Note: the PDK is modified. The flow below ran on IHP SG13G2 with a modified .lib file, in which the cells' delays, pin capacitances and power were randomly rescaled. The results are therefore not those of the original IHP SG13G2. The other PDK files (.lef, .gds, wire RC) are unchanged.

**config.mk**
```make
export PLATFORM = ihp-sg13g2
export DESIGN_NAME = idct_block_writer_flat
export DESIGN_NICKNAME = d
export VERILOG_FILES = /design/src/rtl/idct_block_writer_pkg.sv /design/src/rtl/idct_block_writer_if.sv /design/src/rtl/idct_block_writer_clipper.sv /design/src/rtl/idct_block_writer.sv /design/src/flat_wrapper.sv
export SDC_FILE = /design/constraint.sdc
export NUM_CORES = 1
export LEC_CHECK = 0
export ABC_AREA = 1
export BUFFER_PORTS_ARGS = -buffer_cell sg13g2_buf_4
export CAP_MARGIN = 20
export CORE_ASPECT_RATIO = 0.7
export CORE_UTILIZATION = 56
export DETAILED_ROUTE_END_ITERATION = 7
export LIB_FILES = /design/modified/sg13g2_stdcell_typ_1p20V_25C.lib
export PLACE_DENSITY = 0.86
export SLEW_MARGIN = 20
export SYNTH_ARGS = -nofsm -noshare
export SYNTH_HDL_FRONTEND = slang
export SYNTH_HIERARCHICAL = 1
export SYNTH_SLANG_ARGS = --single-unit
```
**constraint.sdc**
```tcl
create_clock -name Clock_50 -period 2.95 [get_ports Clock_50]
set_clock_uncertainty 0.15 [all_clocks]
set_input_delay 0.59 -clock Clock_50 [delete_from_list [all_inputs] [get_ports Clock_50]]
set_output_delay 0.59 -clock Clock_50 [all_outputs]
set_load 0.03 [all_outputs]
```
**src/rtl/idct_block_writer_pkg.sv**
```systemverilog
// ---------------------------------------------------------------------------
// idct_block_writer_pkg
//   Shared definitions for the IDCT block write-back path: the block-writer
//   state enum, DPRAM / SRAM layout constants (result region offset, row
//   length, Y/U/V plane bases) and the SRAM word-address helper that maps a
//   block position plus word index onto the raster-ordered plane.
// ---------------------------------------------------------------------------
package idct_block_writer_pkg;

    // DPRAM word address of IDCT result element 0.
    localparam logic [8:0]  DPRAM_RESULT_OFFSET = 9'd192;

    // Words per image row (320 pixels, two pixels per 16-bit word).
    localparam logic [15:0] ROW_LENGTH = 16'd160;

    // Plane base word addresses in SRAM.
    localparam logic [17:0] Y_OFFSET = 18'd0;
    localparam logic [17:0] U_OFFSET = 18'd38400;
    localparam logic [17:0] V_OFFSET = 18'd57600;

    // Block grid of one plane.
    localparam logic [5:0]  NUM_BLOCK_COLS = 6'd40;
    localparam logic [4:0]  NUM_BLOCK_ROWS = 5'd30;

    typedef enum logic [2:0] {
        S_BW_IDLE,
        S_BW_LEAD,
        S_BW_EVEN,
        S_BW_ODD,
        S_BW_DONE
    } state_block_writer;

    // Word k of a block (k = 0..31) covers pixel row k>>2, word column k&3.
    // All arithmetic is carried out at the full 18-bit SRAM address width.
    function automatic logic [17:0] block_word_addr(
        input logic [17:0] base,
        input logic [15:0] row_words,
        input logic [4:0]  block_row,
        input logic [5:0]  block_col,
        input logic [4:0]  k
    );
        logic [17:0] line;
        logic [17:0] col_word;
        line     = {10'd0, block_row, 3'd0} + {15'd0, k[4:2]};
        col_word = {10'd0, block_col, 2'd0} + {16'd0, k[1:0]};
        return base + line * {2'd0, row_words} + col_word;
    endfunction

endpackage

```
**src/rtl/idct_block_writer_if.sv**
```systemverilog
// ---------------------------------------------------------------------------
// idct_block_writer_if
//   Bundles the block writer's request handshake, DPRAM read port and SRAM
//   write port.
//   Modports:
//     slave  - the block writer itself
//     master - the requester / memory side (IDCT control, DPRAM, SRAM)
//   Signals:
//     start, block_col[5:0], block_row[4:0]   request
//     busy, done                              status
//     DPRAM_read_address[8:0], DPRAM_read_data[31:0]
//     SRAM_address[17:0], SRAM_write_data[15:0], SRAM_we_n
//     checksum[15:0]                          only with BLOCK_WRITER_CHECKSUM_EN
// ---------------------------------------------------------------------------
interface idct_block_writer_if;

    logic        start;
    logic [5:0]  block_col;
    logic [4:0]  block_row;
    logic        busy;
    logic        done;
    logic [8:0]  DPRAM_read_address;
    logic [31:0] DPRAM_read_data;
    logic [17:0] SRAM_address;
    logic [15:0] SRAM_write_data;
    logic        SRAM_we_n;

`ifdef BLOCK_WRITER_CHECKSUM_EN
    logic [15:0] checksum;

    modport slave (
        input  start, block_col, block_row, DPRAM_read_data,
        output busy, done, DPRAM_read_address,
               SRAM_address, SRAM_write_data, SRAM_we_n, checksum
    );

    modport master (
        output start, block_col, block_row, DPRAM_read_data,
        input  busy, done, DPRAM_read_address,
               SRAM_address, SRAM_write_data, SRAM_we_n, checksum
    );
`else
    modport slave (
        input  start, block_col, block_row, DPRAM_read_data,
        output busy, done, DPRAM_read_address,
               SRAM_address, SRAM_write_data, SRAM_we_n
    );

    modport master (
        output start, block_col, block_row, DPRAM_read_data,
        input  busy, done, DPRAM_read_address,
               SRAM_address, SRAM_write_data, SRAM_we_n
    );
`endif

endinterface

```
**src/rtl/idct_block_writer_clipper.sv**
```systemverilog
// ---------------------------------------------------------------------------
// idct_block_writer_clipper
//   Saturates a signed 16-bit IDCT result (integer part of the 32-bit
//   fixed-point value) to an unsigned 8-bit pixel.
//   Ports:
//     value  in  16  signed integer part
//     pixel  out  8  0 if negative, 255 if above 255, else value[7:0]
// ---------------------------------------------------------------------------
module idct_block_writer_clipper (
    input  logic [15:0] value,
    output logic [7:0]  pixel
);

    always_comb begin
        if (value[15]) begin
            pixel = 8'd0;
        end else if (value[14:8] != 7'd0) begin
            pixel = 8'd255;
        end else begin
            pixel = value[7:0];
        end
    end

endmodule

```
**src/rtl/idct_block_writer.sv**
```systemverilog
// ---------------------------------------------------------------------------
// idct_block_writer
//   Write-back end of the IDCT block path. Reads the 64 results of one 8x8
//   block from the DPRAM result region, clips each to 8 bits, packs pixel
//   pairs {even, odd} into 16-bit words and writes the 32 words of the block
//   into the SRAM plane at the block's raster position.
//   Ports:
//     Clock_50   in  system clock
//     Resetn     in  asynchronous active-low reset
//     bw         idct_block_writer_if.slave (request, status, DPRAM read
//                port, SRAM write port)
//   Build option:
//     BLOCK_WRITER_CHECKSUM_EN - adds bw.checksum, the mod-2^16 sum of all
//     words written for the last accepted block.
// ---------------------------------------------------------------------------
module idct_block_writer
    import idct_block_writer_pkg::*;
#(
    parameter logic [17:0] SRAM_BASE     = Y_OFFSET,
    parameter logic [15:0] ROW_WORDS     = ROW_LENGTH,
    parameter logic [8:0]  RESULT_OFFSET = DPRAM_RESULT_OFFSET,
    parameter logic [5:0]  BLOCK_COLS    = NUM_BLOCK_COLS,
    parameter logic [4:0]  BLOCK_ROWS    = NUM_BLOCK_ROWS
) (
    input logic              Clock_50,
    input logic              Resetn,
    idct_block_writer_if.slave bw
);

    localparam logic [8:0] RESULT_LAST = RESULT_OFFSET + 9'd63;

    state_block_writer state, state_next;

    logic [5:0] col_q;
    logic [4:0] row_q;
    logic [4:0] word_idx;
    logic [7:0] even_px;
    logic [7:0] clip_px;
    logic [8:0] rd_addr;
    logic [8:0] rd_addr_next;
    logic       start_ok;

    assign start_ok = bw.start && (bw.block_col < BLOCK_COLS) && (bw.block_row < BLOCK_ROWS);

    // The read address runs one element ahead of the data; it saturates at
    // the last result so the port never leaves the result region.
    assign rd_addr_next = (rd_addr == RESULT_LAST) ? rd_addr : rd_addr + 9'd1;

    assign bw.DPRAM_read_address = rd_addr;

    idct_block_writer_clipper u_clipper (
        .value (bw.DPRAM_read_data[31:16]),
        .pixel (clip_px)
    );

    // NOTE: sequential state uses non-blocking assignments so every register
    // samples the pre-edge value of every other register.
    always_ff @(posedge Clock_50 or negedge Resetn) begin
        if (!Resetn) begin
            state <= S_BW_IDLE;
        end else begin
            state <= state_next;
        end
    end

    always_ff @(posedge Clock_50 or negedge Resetn) begin
        if (!Resetn) begin
            col_q    <= 6'd0;
            row_q    <= 5'd0;
            word_idx <= 5'd0;
            even_px  <= 8'd0;
            rd_addr  <= RESULT_OFFSET;
        end else begin
            case (state)
                S_BW_IDLE: begin
                    if (start_ok) begin
                        col_q    <= bw.block_col;
                        row_q    <= bw.block_row;
                        word_idx <= 5'd0;
                        rd_addr  <= RESULT_OFFSET;
                    end
                end
                S_BW_LEAD: begin
                    rd_addr <= rd_addr_next;
                end
                S_BW_EVEN: begin
                    even_px <= clip_px;
                    rd_addr <= rd_addr_next;
                end
                S_BW_ODD: begin
                    word_idx <= word_idx + 5'd1;
                    rd_addr  <= rd_addr_next;
                end
                S_BW_DONE: begin
                    rd_addr <= RESULT_OFFSET;
                end
                default: begin
                    rd_addr <= RESULT_OFFSET;
                end
            endcase
        end
    end

    // SRAM strobe, data and address are decoded from the state so that an
    // asynchronous reset releases we_n in the same instant it clears state.
    always_comb begin
        // NOTE: every output gets a default first, so no path through the
        // case leaves a signal unassigned and no latch is inferred.
        state_next         = state;
        bw.busy            = 1'b0;
        bw.done            = 1'b0;
        bw.SRAM_we_n       = 1'b1;
        bw.SRAM_address    = 18'd0;
        bw.SRAM_write_data = 16'd0;

        case (state)
            S_BW_IDLE: begin
                // An out-of-range request is rejected straight to DONE.
                if (bw.start) begin
                    state_next = start_ok ? S_BW_LEAD : S_BW_DONE;
                end
            end
            S_BW_LEAD: begin
                bw.busy    = 1'b1;
                state_next = S_BW_EVEN;
            end
            S_BW_EVEN: begin
                bw.busy    = 1'b1;
                state_next = S_BW_ODD;
            end
            S_BW_ODD: begin
                bw.busy            = 1'b1;
                bw.SRAM_we_n       = 1'b0;
                bw.SRAM_write_data = {even_px, clip_px};
                bw.SRAM_address    = block_word_addr(SRAM_BASE, ROW_WORDS, row_q, col_q, word_idx);
                state_next         = (word_idx == 5'd31) ? S_BW_DONE : S_BW_EVEN;
            end
            S_BW_DONE: begin
                bw.done    = 1'b1;
                state_next = S_BW_IDLE;
            end
            default: begin
                state_next = S_BW_IDLE;
            end
        endcase
    end

`ifdef BLOCK_WRITER_CHECKSUM_EN
    logic [15:0] checksum_q;

    // Cleared only by an accepted start, so a rejected request leaves the
    // previous block's sum visible.
    always_ff @(posedge Clock_50 or negedge Resetn) begin
        if (!Resetn) begin
            checksum_q <= 16'd0;
        end else if (state == S_BW_IDLE && start_ok) begin
            checksum_q <= 16'd0;
        end else if (state == S_BW_ODD) begin
            checksum_q <= checksum_q + bw.SRAM_write_data;
        end
    end

    assign bw.checksum = checksum_q;
`endif

endmodule

```
**src/flat_wrapper.sv**
```systemverilog
// flat-port wrapper written by rule: the top's interface ports become plain ports
module idct_block_writer_flat import idct_block_writer_pkg::*;
#(
    parameter logic [17:0] SRAM_BASE     = Y_OFFSET,
    parameter logic [15:0] ROW_WORDS     = ROW_LENGTH,
    parameter logic [8:0]  RESULT_OFFSET = DPRAM_RESULT_OFFSET,
    parameter logic [5:0]  BLOCK_COLS    = NUM_BLOCK_COLS,
    parameter logic [4:0]  BLOCK_ROWS    = NUM_BLOCK_ROWS
)
  (Clock_50, Resetn, bw_start, bw_block_col, bw_block_row, bw_DPRAM_read_data, bw_busy, bw_done, bw_DPRAM_read_address, bw_SRAM_address, bw_SRAM_write_data, bw_SRAM_we_n);
  idct_block_writer_if bw_i ();
  input logic Clock_50;
  input logic Resetn;
  input wire logic [$bits(bw_i.start)-1:0] bw_start;
  input wire logic [$bits(bw_i.block_col)-1:0] bw_block_col;
  input wire logic [$bits(bw_i.block_row)-1:0] bw_block_row;
  input wire logic [$bits(bw_i.DPRAM_read_data)-1:0] bw_DPRAM_read_data;
  output wire logic [$bits(bw_i.busy)-1:0] bw_busy;
  output wire logic [$bits(bw_i.done)-1:0] bw_done;
  output wire logic [$bits(bw_i.DPRAM_read_address)-1:0] bw_DPRAM_read_address;
  output wire logic [$bits(bw_i.SRAM_address)-1:0] bw_SRAM_address;
  output wire logic [$bits(bw_i.SRAM_write_data)-1:0] bw_SRAM_write_data;
  output wire logic [$bits(bw_i.SRAM_we_n)-1:0] bw_SRAM_we_n;
  assign bw_i.start = bw_start;
  assign bw_i.block_col = bw_block_col;
  assign bw_i.block_row = bw_block_row;
  assign bw_i.DPRAM_read_data = bw_DPRAM_read_data;
  assign bw_busy = bw_i.busy;
  assign bw_done = bw_i.done;
  assign bw_DPRAM_read_address = bw_i.DPRAM_read_address;
  assign bw_SRAM_address = bw_i.SRAM_address;
  assign bw_SRAM_write_data = bw_i.SRAM_write_data;
  assign bw_SRAM_we_n = bw_i.SRAM_we_n;
  idct_block_writer #(.SRAM_BASE(SRAM_BASE), .ROW_WORDS(ROW_WORDS), .RESULT_OFFSET(RESULT_OFFSET), .BLOCK_COLS(BLOCK_COLS), .BLOCK_ROWS(BLOCK_ROWS)) u_core (.Clock_50(Clock_50), .Resetn(Resetn), .bw(bw_i));
endmodule
```
**ihp-sg13g2_excerpts/config.mk**
```make
# From ihp-sg13g2/config.mk (excerpt)
# A value set with ?= is a default, which the design's own settings replace.
export DONT_USE_CELLS += \
sg13g2_lgcp_1 \
sg13g2_sighold \
sg13g2_slgcp_1 \
sg13g2_dfrbp_2
export CORE_MARGIN ?= 17.5
export PLACE_DENSITY ?= 0.65
export MIN_ROUTING_LAYER    ?= Metal2
export MAX_ROUTING_LAYER    ?= Metal5
```
**ihp-sg13g2_excerpts/tech.lef**
```lef
# From ihp-sg13g2/lef/sg13g2_tech.lef (excerpt)
LAYER Metal2
  TYPE ROUTING ;
  DIRECTION VERTICAL ;
  PITCH 0.48 ;
  WIDTH 0.20 ;
END Metal2
LAYER Metal3
  TYPE ROUTING ;
  DIRECTION HORIZONTAL ;
  PITCH 0.42 ;
  WIDTH 0.20 ;
END Metal3
LAYER Metal4
  TYPE ROUTING ;
  DIRECTION VERTICAL ;
  PITCH 0.48 ;
  WIDTH 0.20 ;
END Metal4
LAYER Metal5
  TYPE ROUTING ;
  DIRECTION HORIZONTAL ;
  PITCH 0.42 ;
  WIDTH 0.20 ;
END Metal5
# From ihp-sg13g2/lef/sg13g2_stdcell.lef (excerpt)
SITE CoreSite
  CLASS CORE ;
  SIZE 0.48 BY 3.78 ;
END CoreSite
```
**ihp-sg13g2_excerpts/setRC.tcl**
```tcl
# From ihp-sg13g2/setRC.tcl (excerpt)
# Resistance in kohm and capacitance in pF, per um of wire. Final timing uses extracted values instead.
set_layer_rc -layer Metal2 -resistance 2.53519E-03 -capacitance 1.69121E-04
set_layer_rc -layer Metal3 -resistance 1.54329E-03 -capacitance 1.82832E-04
set_layer_rc -layer Metal4 -resistance 6.31424E-04 -capacitance 1.66454E-04
set_layer_rc -layer Metal5 -resistance 6.84051E-04 -capacitance 8.57431E-05
set_wire_rc -signal -resistance 2.07259E-03 -capacitance 1.73072E-04
set_wire_rc -clock -resistance 2.48603E-03 -capacitance 1.44812E-04
```
**ihp-sg13g2_excerpts/modified/cells.lib**
```liberty
/* modified .lib: these are not the original PDK's values */
/* Excerpt of the modified library that the flow read. It holds, for a selection of cell families,
   the type with the most instances after synthesis (run 1). It also covers part of the worst setup
   path after layout (run 1). Some of that path's arcs have their delay table, with only the index
   points near the path's slews and loads. Where several tables fit an arc's edges, the slowest sets
   its delay; tables that set no delay on this path are left out. The other tables are samples, cut
   to their first index points. Everything else is left out. */
/* /design/modified/sg13g2_stdcell_typ_1p20V_25C.lib (modified) */
library (sg13g2_stdcell_typ_1p20V_25C) {
  delay_model : table_lookup;
  capacitive_load_unit (1,pf);
  leakage_power_unit : "1pW";
  time_unit : "1ns";
  voltage_unit : "1V";
  nom_voltage : 1.2;
  power_lut_template (POWER_7x7ds1) {
    variable_1 : input_transition_time;
    variable_2 : total_output_net_capacitance;
  }
  lu_table_template (TIMING_DELAY_7x7ds1) {
    variable_1 : input_net_transition;
    variable_2 : total_output_net_capacitance;
  }
  power_lut_template (passive_POWER_7x1ds1) {
    variable_1 : input_transition_time;
  }
  cell (sg13g2_a21oi_1) {
    area : 9.072;
    cell_leakage_power : 157.978;
    pin (Y) {
      direction : "output";
      function : "!((A1*A2)+B1)";
      max_capacitance : 0.3;
      timing () {
        related_pin : "A1";
        timing_sense : negative_unate;
        timing_type : combinational;
        cell_rise (TIMING_DELAY_7x7ds1) {
          index_1 ("0.0186, 0.0966, 0.174");
          index_2 ("0.001, 0.0234");
          values ( \
            "0.0375282, 0.142962", \
            "0.0581182, 0.16893", \
            "0.0693893, 0.190762" \
          );
        }
      }
    }
    pin (A1) {
      direction : "input";
      capacitance : 0.00313448;
      rise_capacitance : 0.00310536;
      fall_capacitance : 0.0031636;
    }
    pin (A2) {
      direction : "input";
      capacitance : 0.00317147;
      rise_capacitance : 0.00321965;
      fall_capacitance : 0.00312329;
    }
    pin (B1) {
      direction : "input";
      capacitance : 0.00299342;
      rise_capacitance : 0.00306675;
      fall_capacitance : 0.0029201;
    }
  }
  cell (sg13g2_and2_1) {
    area : 9.072;
    cell_leakage_power : 185.774;
    pin (X) {
      direction : "output";
      function : "(A*B)";
      max_capacitance : 0.3;
      timing () {
        related_pin : "B";
        timing_sense : positive_unate;
        timing_type : combinational;
        cell_rise (TIMING_DELAY_7x7ds1) {
          index_1 ("0.0186, 0.0966, 0.174");
          index_2 ("0.001, 0.0234");
          values ( \
            "0.0425186, 0.0838242", \
            "0.0610692, 0.102848", \
            "0.073716, 0.116214" \
          );
        }
      }
    }
    pin (A) {
      direction : "input";
      capacitance : 0.0020849;
      rise_capacitance : 0.00208638;
      fall_capacitance : 0.00208341;
    }
    pin (B) {
      direction : "input";
      capacitance : 0.00207962;
      rise_capacitance : 0.00212339;
      fall_capacitance : 0.00203585;
    }
  }
  cell (sg13g2_buf_1) {
    area : 7.2576;
    cell_leakage_power : 88.2536;
    pin (X) {
      direction : "output";
      function : "A";
      max_capacitance : 0.3;
    }
    pin (A) {
      direction : "input";
      capacitance : 0.00201442;
      rise_capacitance : 0.00204053;
      fall_capacitance : 0.0019883;
    }
  }
  cell (sg13g2_buf_4) {
    area : 14.5152;
    pin (X) {
      direction : "output";
      function : "A";
      max_capacitance : 1.2;
      timing () {
        related_pin : "A";
        timing_sense : positive_unate;
        timing_type : combinational;
        cell_rise (TIMING_DELAY_7x7ds1) {
          index_1 ("0.0186, 0.0966");
          index_2 ("0.001, 0.0936");
          values ( \
            "0.0687368, 0.142078", \
            "0.109185, 0.183673" \
          );
        }
      }
    }
    pin (A) {
      direction : "input";
      capacitance : 0.00329491;
      rise_capacitance : 0.00343469;
      fall_capacitance : 0.00315515;
    }
  }
  cell (sg13g2_dfrbpq_1) {
    area : 48.9888;
    cell_leakage_power : 403.308;
    pin (Q) {
      direction : "output";
      function : "IQ";
      max_capacitance : 0.3;
      timing () {
        related_pin : "CLK";
        timing_sense : non_unate;
        timing_type : rising_edge;
        cell_rise (TIMING_DELAY_7x7ds1) {
          index_1 ("0.0186, 0.0966");
          index_2 ("0.0234, 0.039");
          values ( \
            "0.177245, 0.211898", \
            "0.207762, 0.242507" \
          );
        }
      }
    }
    pin (CLK) {
      direction : "input";
      capacitance : 0.00221574;
      rise_capacitance : 0.00237548;
      fall_capacitance : 0.00202938;
      internal_power () {
        rise_power (passive_POWER_7x1ds1) {
          index_1 ("0.0186, 0.0966, 0.174");
          values ( \
            "0.0109363, 0.0105539, 0.01058" \
          );
        }
      }
    }
    pin (D) {
      direction : "input";
      capacitance : 0.0011357;
      rise_capacitance : 0.00112762;
      fall_capacitance : 0.00114378;
    }
    pin (RESET_B) {
      direction : "input";
      capacitance : 0.00406933;
      rise_capacitance : 0.00407727;
      fall_capacitance : 0.0040627;
    }
    ff (IQ,IQN) {
      clear : "RESET_B'";
      clocked_on : "CLK";
      next_state : "D";
    }
  }
  cell (sg13g2_inv_1) {
    area : 5.4432;
    cell_leakage_power : 96.3949;
    pin (Y) {
      direction : "output";
      function : "!(A)";
      max_capacitance : 0.3;
      timing () {
        related_pin : "A";
        timing_sense : negative_unate;
        timing_type : combinational;
        cell_fall (TIMING_DELAY_7x7ds1) {
          index_1 ("0.0186, 0.0966");
          index_2 ("0.001, 0.0234");
          values ( \
            "0.023264, 0.0844134", \
            "0.0464305, 0.137884" \
          );
        }
      }
    }
    pin (A) {
      direction : "input";
      capacitance : 0.00215059;
      rise_capacitance : 0.0021894;
      fall_capacitance : 0.00211178;
    }
  }
  cell (sg13g2_mux2_1) {
    area : 18.144;
    cell_leakage_power : 330.094;
    pin (X) {
      direction : "output";
      function : "(!S*A0)+(S*A1)";
      max_capacitance : 0.3;
      timing () {
        related_pin : "A0";
        timing_sense : positive_unate;
        timing_type : combinational;
        cell_rise (TIMING_DELAY_7x7ds1) {
          index_1 ("0.0186, 0.0966");
          index_2 ("0.001, 0.0234");
          values ( \
            "0.0474351, 0.0898365", \
            "0.068758, 0.111359" \
          );
        }
      }
    }
    pin (A0) {
      direction : "input";
      capacitance : 0.00214102;
      rise_capacitance : 0.00217372;
      fall_capacitance : 0.00210832;
    }
    pin (A1) {
      direction : "input";
      capacitance : 0.00222115;
      rise_capacitance : 0.00225371;
      fall_capacitance : 0.00218859;
    }
    pin (S) {
      direction : "input";
      capacitance : 0.00388874;
      rise_capacitance : 0.00392437;
      fall_capacitance : 0.0038531;
    }
  }
  cell (sg13g2_nand2_1) {
    area : 7.2576;
    cell_leakage_power : 108.057;
    pin (Y) {
      direction : "output";
      function : "!(A*B)";
      max_capacitance : 0.3;
      timing () {
        related_pin : "B";
        timing_sense : negative_unate;
        timing_type : combinational;
        cell_fall (TIMING_DELAY_7x7ds1) {
          index_1 ("0.0186, 0.0966, 0.174");
          index_2 ("0.001, 0.0234");
          values ( \
            "0.032256, 0.117921", \
            "0.0549188, 0.151855", \
            "0.0680535, 0.18065" \
          );
        }
      }
      internal_power () {
        related_pin : "B";
        rise_power (POWER_7x7ds1) {
          index_1 ("0.0186, 0.0966");
          index_2 ("0.001, 0.0234");
          values ( \
            "0.0015537, 0.00167122", \
            "0.00143219, 0.00156279" \
          );
        }
      }
    }
    pin (A) {
      direction : "input";
      capacitance : 0.00323224;
      rise_capacitance : 0.00327896;
      fall_capacitance : 0.00318553;
    }
    pin (B) {
      direction : "input";
      capacitance : 0.00333549;
      rise_capacitance : 0.00346755;
      fall_capacitance : 0.00320342;
    }
  }
  cell (sg13g2_nor2_1) {
    area : 7.2576;
    cell_leakage_power : 59.7049;
    pin (Y) {
      direction : "output";
      function : "!(A+B)";
      max_capacitance : 0.3;
    }
    pin (A) {
      direction : "input";
      capacitance : 0.00234132;
      rise_capacitance : 0.00231938;
      fall_capacitance : 0.00236327;
    }
    pin (B) {
      direction : "input";
      capacitance : 0.00224768;
      rise_capacitance : 0.00230443;
      fall_capacitance : 0.00219091;
    }
  }
  cell (sg13g2_nor3_2) {
    area : 16.3296;
    pin (Y) {
      direction : "output";
      function : "!(A+B+C)";
      max_capacitance : 0.6;
      timing () {
        related_pin : "A";
        timing_sense : negative_unate;
        timing_type : combinational;
        cell_rise (TIMING_DELAY_7x7ds1) {
          index_1 ("0.0186, 0.0966, 0.174");
          index_2 ("0.001, 0.0468");
          values ( \
            "0.0788971, 0.3102", \
            "0.107226, 0.341114", \
            "0.124046, 0.365677" \
          );
        }
      }
    }
    pin (A) {
      direction : "input";
      capacitance : 0.00443496;
      rise_capacitance : 0.00438431;
      fall_capacitance : 0.00448561;
    }
    pin (B) {
      direction : "input";
      capacitance : 0.00442889;
      rise_capacitance : 0.00442762;
      fall_capacitance : 0.00443015;
    }
    pin (C) {
      direction : "input";
      capacitance : 0.00429032;
      rise_capacitance : 0.00442223;
      fall_capacitance : 0.00415842;
    }
  }
  cell (sg13g2_o21ai_1) {
    area : 9.072;
    cell_leakage_power : 117.775;
    pin (Y) {
      direction : "output";
      function : "!((A1+A2)*B1)";
      max_capacitance : 0.3;
      timing () {
        related_pin : "A1";
        timing_sense : negative_unate;
        timing_type : combinational;
        cell_rise (TIMING_DELAY_7x7ds1) {
          index_1 ("0.0186, 0.0966");
          index_2 ("0.001, 0.0234");
          values ( \
            "0.0655047, 0.219154", \
            "0.0934413, 0.250911" \
          );
        }
      }
      internal_power () {
        related_pin : "B1";
        rise_power (POWER_7x7ds1) {
          index_1 ("0.0186, 0.0966");
          index_2 ("0.001, 0.0234");
          values ( \
            "0.0012946, 0.00168719", \
            "0.00117737, 0.00150676" \
          );
        }
      }
    }
    pin (A1) {
      direction : "input";
      capacitance : 0.0028321;
      rise_capacitance : 0.00290991;
      fall_capacitance : 0.00275429;
    }
    pin (A2) {
      direction : "input";
      capacitance : 0.0028061;
      rise_capacitance : 0.00296313;
      fall_capacitance : 0.00264907;
    }
    pin (B1) {
      direction : "input";
      capacitance : 0.00269609;
      rise_capacitance : 0.00277168;
      fall_capacitance : 0.0026205;
    }
  }
  cell (sg13g2_tielo) {
    area : 7.2576;
    cell_leakage_power : 41.0721;
    pin (L_LO) {
      direction : "output";
      function : "0";
    }
  }
  cell (sg13g2_xnor2_1) {
    area : 14.5152;
    cell_leakage_power : 218.139;
    pin (Y) {
      direction : "output";
      function : "!(A^B)";
      max_capacitance : 0.3;
    }
    pin (A) {
      direction : "input";
      capacitance : 0.00416012;
      rise_capacitance : 0.00418469;
      fall_capacitance : 0.00413556;
    }
    pin (B) {
      direction : "input";
      capacitance : 0.00376535;
      rise_capacitance : 0.00378111;
      fall_capacitance : 0.00374959;
    }
  }
  cell (sg13g2_xor2_1) {
    area : 14.5152;
    pin (X) {
      direction : "output";
      function : "(A^B)";
      max_capacitance : 0.3;
      timing () {
        related_pin : "B";
        timing_sense : positive_unate;
        timing_type : combinational;
        when : "!A";
        cell_rise (TIMING_DELAY_7x7ds1) {
          index_1 ("0.0966, 0.174");
          index_2 ("0.001, 0.0234");
          values ( \
            "0.0637056, 0.142102", \
            "0.0764808, 0.154922" \
          );
        }
      }
    }
    pin (A) {
      direction : "input";
      capacitance : 0.0042515;
      rise_capacitance : 0.0043021;
      fall_capacitance : 0.00420089;
    }
    pin (B) {
      direction : "input";
      capacitance : 0.00380035;
      rise_capacitance : 0.00386041;
      fall_capacitance : 0.00374029;
    }
  }
}
```
Results with the modified .lib:
### Use of the excerpt's cells after synthesis (run 1)

Instances and area:

| cell | number | area of all instances (um^2) |
|---|---|---|
| inv_1 | 51 | 277.6 |
| nand2_1 | 41 | 297.6 |
| o21ai_1 | 37 | 335.7 |
| dfrbpq_1 | 36 | 1,763.6 |
| nor2_1 | 29 | 210.5 |
| a21oi_1 | 16 | 145.2 |
| buf_1 | 11 | 79.8 |
| xnor2_1 | 10 | 145.2 |
| xor2_1 | 10 | 145.2 |
| and2_1 | 9 | 81.6 |
| mux2_1 | 2 | 36.3 |
| nor3_2 | 1 | 16.3 |
| tielo | 1 | 7.3 |
| other types (14) | 64 | 685.7 |
| total | 318 | 4,227.4 |

### Slew, load and delay along the final worst setup path (run 1)

With extracted wires. A load is pins plus wire; the timer also models wire resistance, so a delay can differ from the table's value at that load.

| start of the path | value |
|---|---|
| kind | register to output |
| launch clock arrival | 0.2068 ns |

Arc by arc:

| cell | pins | edge in and out | wire delay to the input (ns) | slew at the input (ns) | output load (pF) | arc delay (ns) |
|---|---|---|---|---|---|---|
| dfrbpq_1 | CLK to Q | rise to rise | 0.0000 | 0.0361 | 0.0330 | 0.2049 |
| and2_1 | B to X | rise to rise | 0.0008 | 0.1114 | 0.0092 | 0.0788 |
| nand2_1 | B to Y | rise to fall | 0.0000 | 0.0302 | 0.0144 | 0.0879 |
| a21oi_1 | A1 to Y | fall to rise | 0.0001 | 0.0884 | 0.0126 | 0.1127 |
| xor2_1 | B to X | rise to rise | 0.0002 | 0.1030 | 0.0033 | 0.0729 |
| inv_1 | A to Y | rise to fall | 0.0000 | 0.0348 | 0.0088 | 0.0516 |
| nor3_2 | A to Y | fall to rise | 0.0001 | 0.0412 | 0.0119 | 0.1421 |
| and2_1 | A to X | rise to rise | 0.0001 | 0.1253 | 0.0087 | 0.0782 |
| and2_1 | A to X | rise to rise | 0.0000 | 0.0297 | 0.0146 | 0.0676 |
| and2_1 | B to X | rise to rise | 0.0001 | 0.0420 | 0.0070 | 0.0592 |
| nand2_1 | A to Y | rise to fall | 0.0001 | 0.0253 | 0.0064 | 0.0506 |
| a21oi_1 | A1 to Y | fall to rise | 0.0000 | 0.0448 | 0.0045 | 0.0612 |
| buf_4 | A to X | rise to rise | 0.0000 | 0.0653 | 0.0326 | 0.1180 |

| end of the path | value |
|---|---|
| data arrival time | 1.3945 ns |
| required time | 2.2100 ns |
| slack | 0.8155 ns |

Results with the modified .lib:
==> metrics.md, run 1 <==
| Metric | Value |
|---|---|
| Share of layout cells above drive strength 1 | 0.282 |
| R2R Setup Slk | 1.46 ns |
| Post-DP HPWL | 7020 um |
| RR Startpoint | u_core/state[1] |
| Setup TNS | 0 ns |
| Starting Density | 0.602 |
| Largest net degree at the start of global routing | 9 |
| Multiplexer share of the synthesized area | 0.00858 |
| Crit-path max FO | 6 |
| Pre-CTS WS | 1.02 ns |
| Sw frac | 0.411 |
| Metal3 routed WL | 3660 um |
| Setup bufs post-CTS | 0 |
| Clock latency on the worst-skew pair | 0.21 ns |
| Max Fclk | 468 MHz |
| Post-Syn Area | 0.00423 sq mm |
| Clock Tree Root | buf_4 |
| Initial DRC count | 98 |
| Die ar. | 0.0150 sq mm |
| Via count | 2210 |
| Simple-Gate Fraction of Synth Area | 0.245 |
| Commonest cells after routing, fill and taps aside | 82 x buf_4, 51 x inv_1, 41 x nand2_1 |
| Outcome | finished, final reports clean |
| Max Slew Vio Count | 0 |
| VDD IR-drop max | 3.96 mV |
| Nets | 452 |
| Worst setup SP type | flip-flop |
| Port Buf Inserts | 73 |
| RSZ-0062 raised after global routing | false |
| Std-Cell Rows | 18 |
| Post-CTS sizing | 0 |
| Syn-to-layout area delta | 29.3% |
| Core area | 0.00702 sq mm |
| Clk buf depth | 2 |
| Maxcap violations | 0 |
| Min Tclk post-route | 2.13 ns |
| Drt first pass iters | 4 |
| Worst setup path start | u_core/word_idx[4] |
| Tap cells | 0 |
| Setup ws final | 0.815 ns |
| Post-route Metal2 wirelength | 4290 um |
| Leak | 114 nW |
| GPL Wtd Cong | 0.568 |
| Synth unique cells | 27 |
| Most common cell after layout, fill and taps aside | buf_4 |
| Worst-path clk slew | 0.04 ns |
| Synthesis-stage register bit count | 36 |
| Worst hold path type | flip-flop to flip-flop |
| Die Y | 108 um |
| First-pass GRT wire length | 13800 um |
| Yosys top cell area share | 0.417 |
| Yosys top cell by area | dfrbpq_1 |
| Setup crit end kind | output port |
| Sequential Power Share | 0.415 |
| Post-Layout Cell Count | 408 |
| Clk pwr share | 0.074 |
| Final ANT Viol Nets | 0 |
| Fin crit share | 0.724 |
| Setup CP Type | flip-flop to output port |
| Final setup fails | 0 |
| Initial antenna violation count | 0 |
| DRC | 0 |
| Ports | 92 |
| Pwr dens | 451 mW/mm^2 |
| Final wirelength | 8340 um |
| P_int | 1.45 mW |
| Per-cell routed wire length | 20.4 um |
| Headroom to the max-slew limit | 0.872 |
| Metal4 routed WL | 377 um |
| Tightest Pin Transition | 0.320 ns |
| XOR/XNOR Fraction of Synth Area | 0.0687 |
| Max-fanout violation count | 0 |
| Clk sinks | 36 |
| Syn Area/Cell | 13.3 sq um |
| GRT Resource Usage Total | 0.0813 |
| # placed instances | 395 |
| DIE WIDTH | 139 um |
| Vias per inst | 5.42 |
| Compound-cell area share of the yosys netlist | 0.158 |
| Required @ worst endpoint | 2.21 ns |
| Synth area leaders | dfrbpq_1 42%, o21ai_1 7.9%, nand2_1 7.0% |
| Min-delay src | u_core/even_px[7] |
| Total net switching power | 1.02 mW |
| TritonCTS buffer count | 9 |
| Final Hold Viols | 0 |
| H-tree depth | 3 |
| GR Overflow Total | 0 |
| Main combinational cell family by area after synthesis | simple AND/OR/NAND/NOR gates |
| Vias in the first global route | 2313 |
| Mapped Cells | 318 |
| CTS tree | done |
| Logic gate share of total power | 0.512 |
| Yosys warning total | 5 |
| # diodes | 0 |
| Hold-fix buffers, CTS | 0 |
| Sequential area share after synthesis | 0.417 |
| Data arrival time of the worst path | 1.39 ns |
logic make-up after synthesis:
logic type,Yosys count
AO/OA/AOI/OAI,67
XOR/XNOR,20
buffers and inverters,68
flip-flops,36
multiplexers,2
other,1
AND/OR/NAND/NOR,124
metrics by stage:
stage	total power [mW]	hold WS (ns)	instance area (sq um)	util
floorplan	1.86	0.0663	4230	-
global placement	2.26	0.0751	5300	0.755
detailed placement	2.30	0.0800	5300	0.755
CTS	2.49	0.0883	5470	0.779
global route	2.66	0.0980	5470	0.779
finish	2.47	0.0842	5470	0.779
synthesized netlist by cell type:
cell      instances
inv_1            51
nand2_1          41
o21ai_1          37
dfrbpq_1         36
nor2_1           29
a21oi_1          16
buf_1            11
nor2b_1          11
xnor2_1          10
xor2_1           10
a21oi_2           9
and2_1            9
nor2_2            8
nand3_1           7
nand2_2           6
nand2b_1          5
nor3_1            5
a22oi_1           3
inv_2             3
a21o_1            2
inv_4             2
mux2_1            2
and3_1            1
buf_8             1
nand4_1           1
nor3_2            1
tielo             1
critical path: stages, from the launching register on:
cell      delay (ns)
dfrbpq_1        0.20
and2_1          0.08
nand2_1         0.09
a21oi_1         0.11
xor2_1          0.07
inv_1           0.05
nor3_2          0.14
and2_1          0.08
and2_1          0.07
and2_1          0.06
nand2_1         0.05
a21oi_1         0.06
buf_4           0.12
power by group through the flow:
stage / registers [mW] / clock network (mW) / logic, mW
2_1_floorplan: 1.04 / 0 / 0.819
3_3_place_gp: 1.02 / 0 / 1.23
3_5_place_dp: 1.03 / 0 / 1.27
4_1_cts: 1.02 / 0.186 / 1.28
5_1_grt: 1.04 / 0.206 / 1.42
6_report: 1.02 / 0.182 / 1.26
layer usage:
| metal | global-route usage | part of all wire | vias up |
|---|---|---|---|
| Metal1 | - | - | 1194 |
| Metal2 | 0.208 | 0.51 | 954 |
| Metal3 | 0.125 | 0.44 | 58 |
| Metal4 | 0.00564 | 0.045 | 4 |
| Metal5 | 0 | 0.0014 | - |
area by class of cell:
class | count | area, sq um
fill | 321 | 1550
inverter | 56 | 321
sequential | 36 | 1760
multi-input combinational | 213 | 2030
tie | 2 | 14.5
clock buffer | 13 | 167
timing repair buffer | 88 | 1170
sequential cells by signal, indices dropped and copies added (netlist names):
| signal | cells |
|---|---|
| u_core/row_q | 5 |
| u_core/state | 3 |
| u_core/col_q | 6 |
| u_core/even_px | 8 |
| u_core/word_idx | 5 |
| u_core/bw.DPRAM_read_address | 9 |
final timing paths:
path                                       end  depth (start not counted)
hold / removal               u_core/even_px[7]                          2
max in group asynchronous      u_core/col_q[0]                          3
hold reg to reg              u_core/even_px[7]                          2
setup / recovery           bw_SRAM_address[15]                         12
min in group asynchronous      u_core/state[2]                          1
setup reg to reg            u_core/word_idx[1]                          6
Power figures use the tool's default switching activity.
==> inputs of run 2 (changes only) <==
CORE_UTILIZATION = 52   (was 56)
PLACE_DENSITY = 0.8   (was 0.86)
clock period = 2.1 ns   (was 2.95 ns; I/O delays follow)
Results with the modified .lib:
==> metrics.md, run 2 (same netlist as run 1, synthesis figures left out) <==
| Metric | Value |
|---|---|
| Max-fanout violation count | 0 |
| Setup CP Type | flip-flop to output port |
| Nets | 455 |
| Crit-path max FO | 5 |
| Max Fclk | 518 MHz |
| GPL Wtd Cong | 0.546 |
| Final Cell Area | 0.00551 sq mm |
| Final wirelength | 8220 um |
| Required @ worst endpoint | 1.53 ns |
| Worst hold path type | flip-flop to flip-flop |
| Worst Hold Depth | 2 |
| First-pass GRT wire length | 13200 um |
| Post-Layout Cell Count | 411 |
| Clk buf depth | 2 |
| # diodes | 0 |
| Starting Density | 0.550 |
| Data arrival time of the worst path | 1.36 ns |
| CTS tree | done |
| Layout fillers | 381 |
| Setup crit end kind | output port |
| Initial antenna violation count | 0 |
| Headroom to the max-slew limit | 0.893 |
| Drt first pass iters | 4 |
| GRT Resource Usage Total | 0.0737 |
| Metal4 routed WL | 229 um |
| Outcome | finished, final reports clean |
| Per-cell routed wire length | 20.0 um |
| Vias in the first global route | 2251 |
| DRC | 0 |
| Finished Core Util | 0.717 |
| Std-Cell Rows | 19 |
| Max FFs per register | 9 |
| Initial DRC count | 113 |
| Die ar. | 0.0158 sq mm |
| R2R depth | 7 |
| Die Y | 110 um |
| Max Slew Vio Count | 0 |
| Most common cell after layout, fill and taps aside | buf_4 |
| GR Overflow Total | 0 |
| VDD IR-drop max | 11.0 mV |
| Share of layout cells above drive strength 1 | 0.290 |
| Metal3 routed WL | 3800 um |
| Fin crit share | 0.919 |
| Largest net degree at the start of global routing | 9 |
| # placed instances | 396 |
| Ports | 92 |
| Maxcap violations | 0 |
| H-tree depth | 3 |
| Power Total | 3.49 mW |
| Clock Tree Root | buf_4 |
| Tightest Pin Transition | 0.269 ns |
| Commonest cells after routing, fill and taps aside | 81 x buf_4, 51 x inv_1, 39 x nand2_1 |
| Post-DP HPWL | 6820 um |
| Leak | 142 nW |
| DIE WIDTH | 143 um |
| Worst-path clk slew | 0.04 ns |
| Final Hold Viols | 0 |
| Pwr dens | 633 mW/mm^2 |
| Syn-to-layout area delta | 30.3% |
| Placed Area | 0.00531 sq mm |
| Final ANT Viol Nets | 0 |
| Worst setup SP type | flip-flop |
| Clk sinks | 36 |
| Hold-fix buffers, CTS | 0 |
| Core area | 0.00769 sq mm |
| TritonCTS buffer count | 9 |
| Min Tclk post-route | 1.93 ns |
| Clock latency on the worst-skew pair | 0.21 ns |
| Post-route Metal2 wirelength | 4190 um |
| Port Buf Inserts | 73 |
| Vias per inst | 5.31 |
| Via count | 2184 |
| Tap cells | 0 |
| Final setup fails | 0 |
[run 2: cell count changes in the layout (fill, tap and decap cells not counted)]
cell,previous run,this run
buf_1,15,17
nand2_1,41,39
nand2_2,6,8
buf_2,4,5
buf_4,82,81
buf_8,0,1
dfrbpq_1,36,35
dfrbpq_2,0,1
[run 2: worst max-delay path: stages, from the launching register on]
cell,delay (ns)
dfrbpq_2,0.16
inv_2,0.05
nor2_2,0.09
nand2_2,0.06
nand2_1,0.06
nand2_2,0.06
nand2_2,0.04
nand2_2,0.07
nor3_2,0.14
and2_1,0.08
and2_1,0.06
and2_1,0.06
nand2_1,0.05
a21oi_1,0.08
buf_8,0.10
[run 2: area by class of cell]
type / instances / area [sq um] / share of cell area
multi-input combinational: 213 / 2040 / 0.370
inverter: 56 / 321 / 0.0583
tie: 2 / 14.5 / 0.00264
clock buffer: 13 / 167 / 0.0303
timing repair buffer: 91 / 1200 / 0.218
sequential: 36 / 1770 / 0.320
[run 2: report_power, final]
part	switching (mW)	internal [mW]
Clock	0.139	0.119
Sequential	0.114	1.32
Combinational	1.19	0.602
[run 2: path summary, 6_finish.rpt]
check | start | end | slack [ns]
worst max register to register | u_core/state[1] | u_core/col_q[2] | 0.65
worst min register to register | u_core/even_px[3] | u_core/even_px[3] | 0.08
max in group asynchronous | Resetn | u_core/col_q[1] | 1.10
worst max-delay path | u_core/word_idx[2] | bw_SRAM_address[15] | 0.17
worst min-delay path | u_core/even_px[3] | u_core/even_px[3] | 0.08
min in group asynchronous | Resetn | u_core/bw.DPRAM_read_address[8] | 0.23
[run 2: through the flow]
stage	setup WS [ns]	TNS [ns]	hold WS [ns]
finish	0.170	0	0.0850
global placement	0.405	0	0.0762
global route	-0.00214	-0.00214	0.0932
detailed placement	0.353	0	0.0774
floorplan	0.474	0	0.0663
CTS	0.126	0	0.0866
[run 2: metal layers]
layer	vias to the layer above	track usage	share of wire
Metal5	-	0	0
Metal2	928	0.170	0.51
Metal4	0	0	0.028
Metal1	1210	-	-
Metal3	46	0.128	0.46
[run 2: what timing repair did]
item	in CTS	in global routing
resized for setup	0	4
setup buffers	0	2
endpoints found under the setup margin	0	2
==> inputs of run 3 (changes only) <==
REMOVE_ABC_BUFFERS = 1   (was not set)
Results with the modified .lib:
==> metrics.md, run 3 (same netlist as run 1, synthesis figures left out) <==
| Metric | Value |
|---|---|
| Outcome | finished, final reports clean |
| Worst setup SP type | flip-flop |
| Share of layout cells above drive strength 1 | 0.286 |
| Std-Cell Rows | 19 |
| RSZ-0062 raised after global routing | false |
| Pwr dens | 630 mW/mm^2 |
| Final ANT Viol Nets | 0 |
| Via count | 2144 |
| Max Slew Vio Count | 0 |
| First-pass GRT wire length | 13500 um |
| Leak | 140 nW |
| CTS tree | done |
| Worst Hold Depth | 2 |
| Clk buf depth | 2 |
| Setup CP Type | flip-flop to output port |
| DRC | 0 |
| Setup ws final | 0.153 ns |
| Power Total | 3.48 mW |
| Clock Tree Root | buf_4 |
| Vias per inst | 5.19 |
| R2R Setup Slk | 0.72 ns |
| Min-delay src | u_core/even_px[6] |
| Die Y | 110 um |
| Hold-fix buffers, CTS | 0 |
| Clock latency on the worst-skew pair | 0.21 ns |
| Clk sinks | 36 |
| Vias in the first global route | 2237 |
| Tap cells | 0 |
| Max-fanout violation count | 0 |
| Starting Density | 0.550 |
| Final setup fails | 0 |
| Pre-CTS WS | 0.350 ns |
| Drt first pass iters | 4 |
| Most common cell after layout, fill and taps aside | buf_4 |
| Per-cell routed wire length | 20.0 um |
| Largest net degree at the start of global routing | 9 |
| Layout fillers | 392 |
| Final Hold Viols | 0 |
| DIE WIDTH | 143 um |
| Syn-to-layout area delta | 30.6% |
| Core area | 0.00769 sq mm |
| H-tree depth | 3 |
| Min Tclk post-route | 1.95 ns |
| GR Overflow Total | 0 |
| R2R depth | 6 |
| Data arrival time of the worst path | 1.38 ns |
| Port Buf Inserts | 73 |
| Initial antenna violation count | 0 |
| Initial DRC count | 113 |
| Setup crit end kind | output port |
| Worst hold path type | flip-flop to flip-flop |
| Maxcap violations | 0 |
| Crit-path max FO | 5 |
| Setup TNS | 0 ns |
| Hold EP | u_core/even_px[6] |
| Tightest Pin Transition | 0.246 ns |
| Nets | 457 |
| Worst-path clk slew | 0.04 ns |
| GRT Resource Usage Total | 0.0756 |
| Headroom to the max-slew limit | 0.902 |
| Max Fclk | 514 MHz |
| Required @ worst endpoint | 1.53 ns |
| TritonCTS buffer count | 9 |
| RR Startpoint | u_core/state[2] |
| R2R Path End | u_core/row_q[0] |
| # diodes | 0 |
| Commonest cells after routing, fill and taps aside | 81 x buf_4, 51 x inv_1, 40 x nand2_1 |
| Die ar. | 0.0158 sq mm |
| Fin crit share | 0.927 |
| GPL Wtd Cong | 0.564 |
| Max FFs per register | 9 |
| Final wirelength | 8240 um |
| Finished Core Util | 0.718 |
| Ports | 92 |
| VDD IR-drop max | 6.42 mV |
| Post-DP HPWL | 7000 um |
-- run 3: layer usage --
layer	wire length, um	GRT usage
Metal2	4380	0.180
Metal3	3580	0.122
Metal4	281	0.00580
Metal5	0	0
-- run 3: stage by stage --
stage / std cells / hold WS [ns] / area (sq um)
floorplan: 307 / 0.0663 / 4130
global placement: 398 / 0.0734 / 5320
detailed placement: 398 / 0.0807 / 5320
CTS: 411 / 0.0887 / 5490
global route: 413 / 0.101 / 5520
finish: 413 / 0.0878 / 5520
-- run 3: final cells by class --
class | count | area [sq um] | area share
clock buffers | 13 | 167 | 0.0302
inverters | 56 | 321 | 0.0582
multi-input cells | 213 | 2040 | 0.369
flip-flops and latches | 36 | 1770 | 0.320
tie cells | 2 | 14.5 | 0.00263
repair buffers | 93 | 1210 | 0.220
-- run 3: power breakdown --
group          total [mW]  switching (mW)  internal [mW]
clock network       0.257           0.137          0.119
registers            1.44           0.115           1.32
logic                1.78            1.18          0.605
total                3.48            1.43           2.05
-- run 3: repair_timing --
| item | 4_1_cts | 5_1_grt |
|---|---|---|
| setup buffers | 0 | 2 |
| setup endpoints to repair | 0 | 2 |
| resized for setup | 0 | 4 |
-- run 3: worst max-delay path, stage by stage (launching register included) --
cell	delay, ns
dfrbpq_1	0.14
inv_1	0.06
nor2_2	0.11
nand2_2	0.06
nand2_1	0.05
nand2_2	0.05
nand2_2	0.04
nand2_2	0.07
nor3_2	0.14
and2_1	0.08
and2_1	0.07
and2_1	0.06
nand2_1	0.05
a21oi_1	0.08
buf_8	0.10
-- run 3: worst max path at each step --
stage / start / to / slack, ns / cells past startpoint
6_report: u_core/col_q[3] / bw_SRAM_address[15] / 0.15 / 14
5_1_grt: u_core/col_q[3] / bw_SRAM_address[15] / 0.004 / 14
4_1_cts: u_core/word_idx[2] / bw_SRAM_address[15] / 0.11 / 14
3_5_place_dp: u_core/word_idx[2] / bw_SRAM_address[15] / 0.35 / 14
3_3_place_gp: bw_block_col[3] / u_core/row_q[0] / 0.41 / 8
2_1_floorplan: u_core/state[1] / bw_SRAM_address[10] / 0.14 / 6
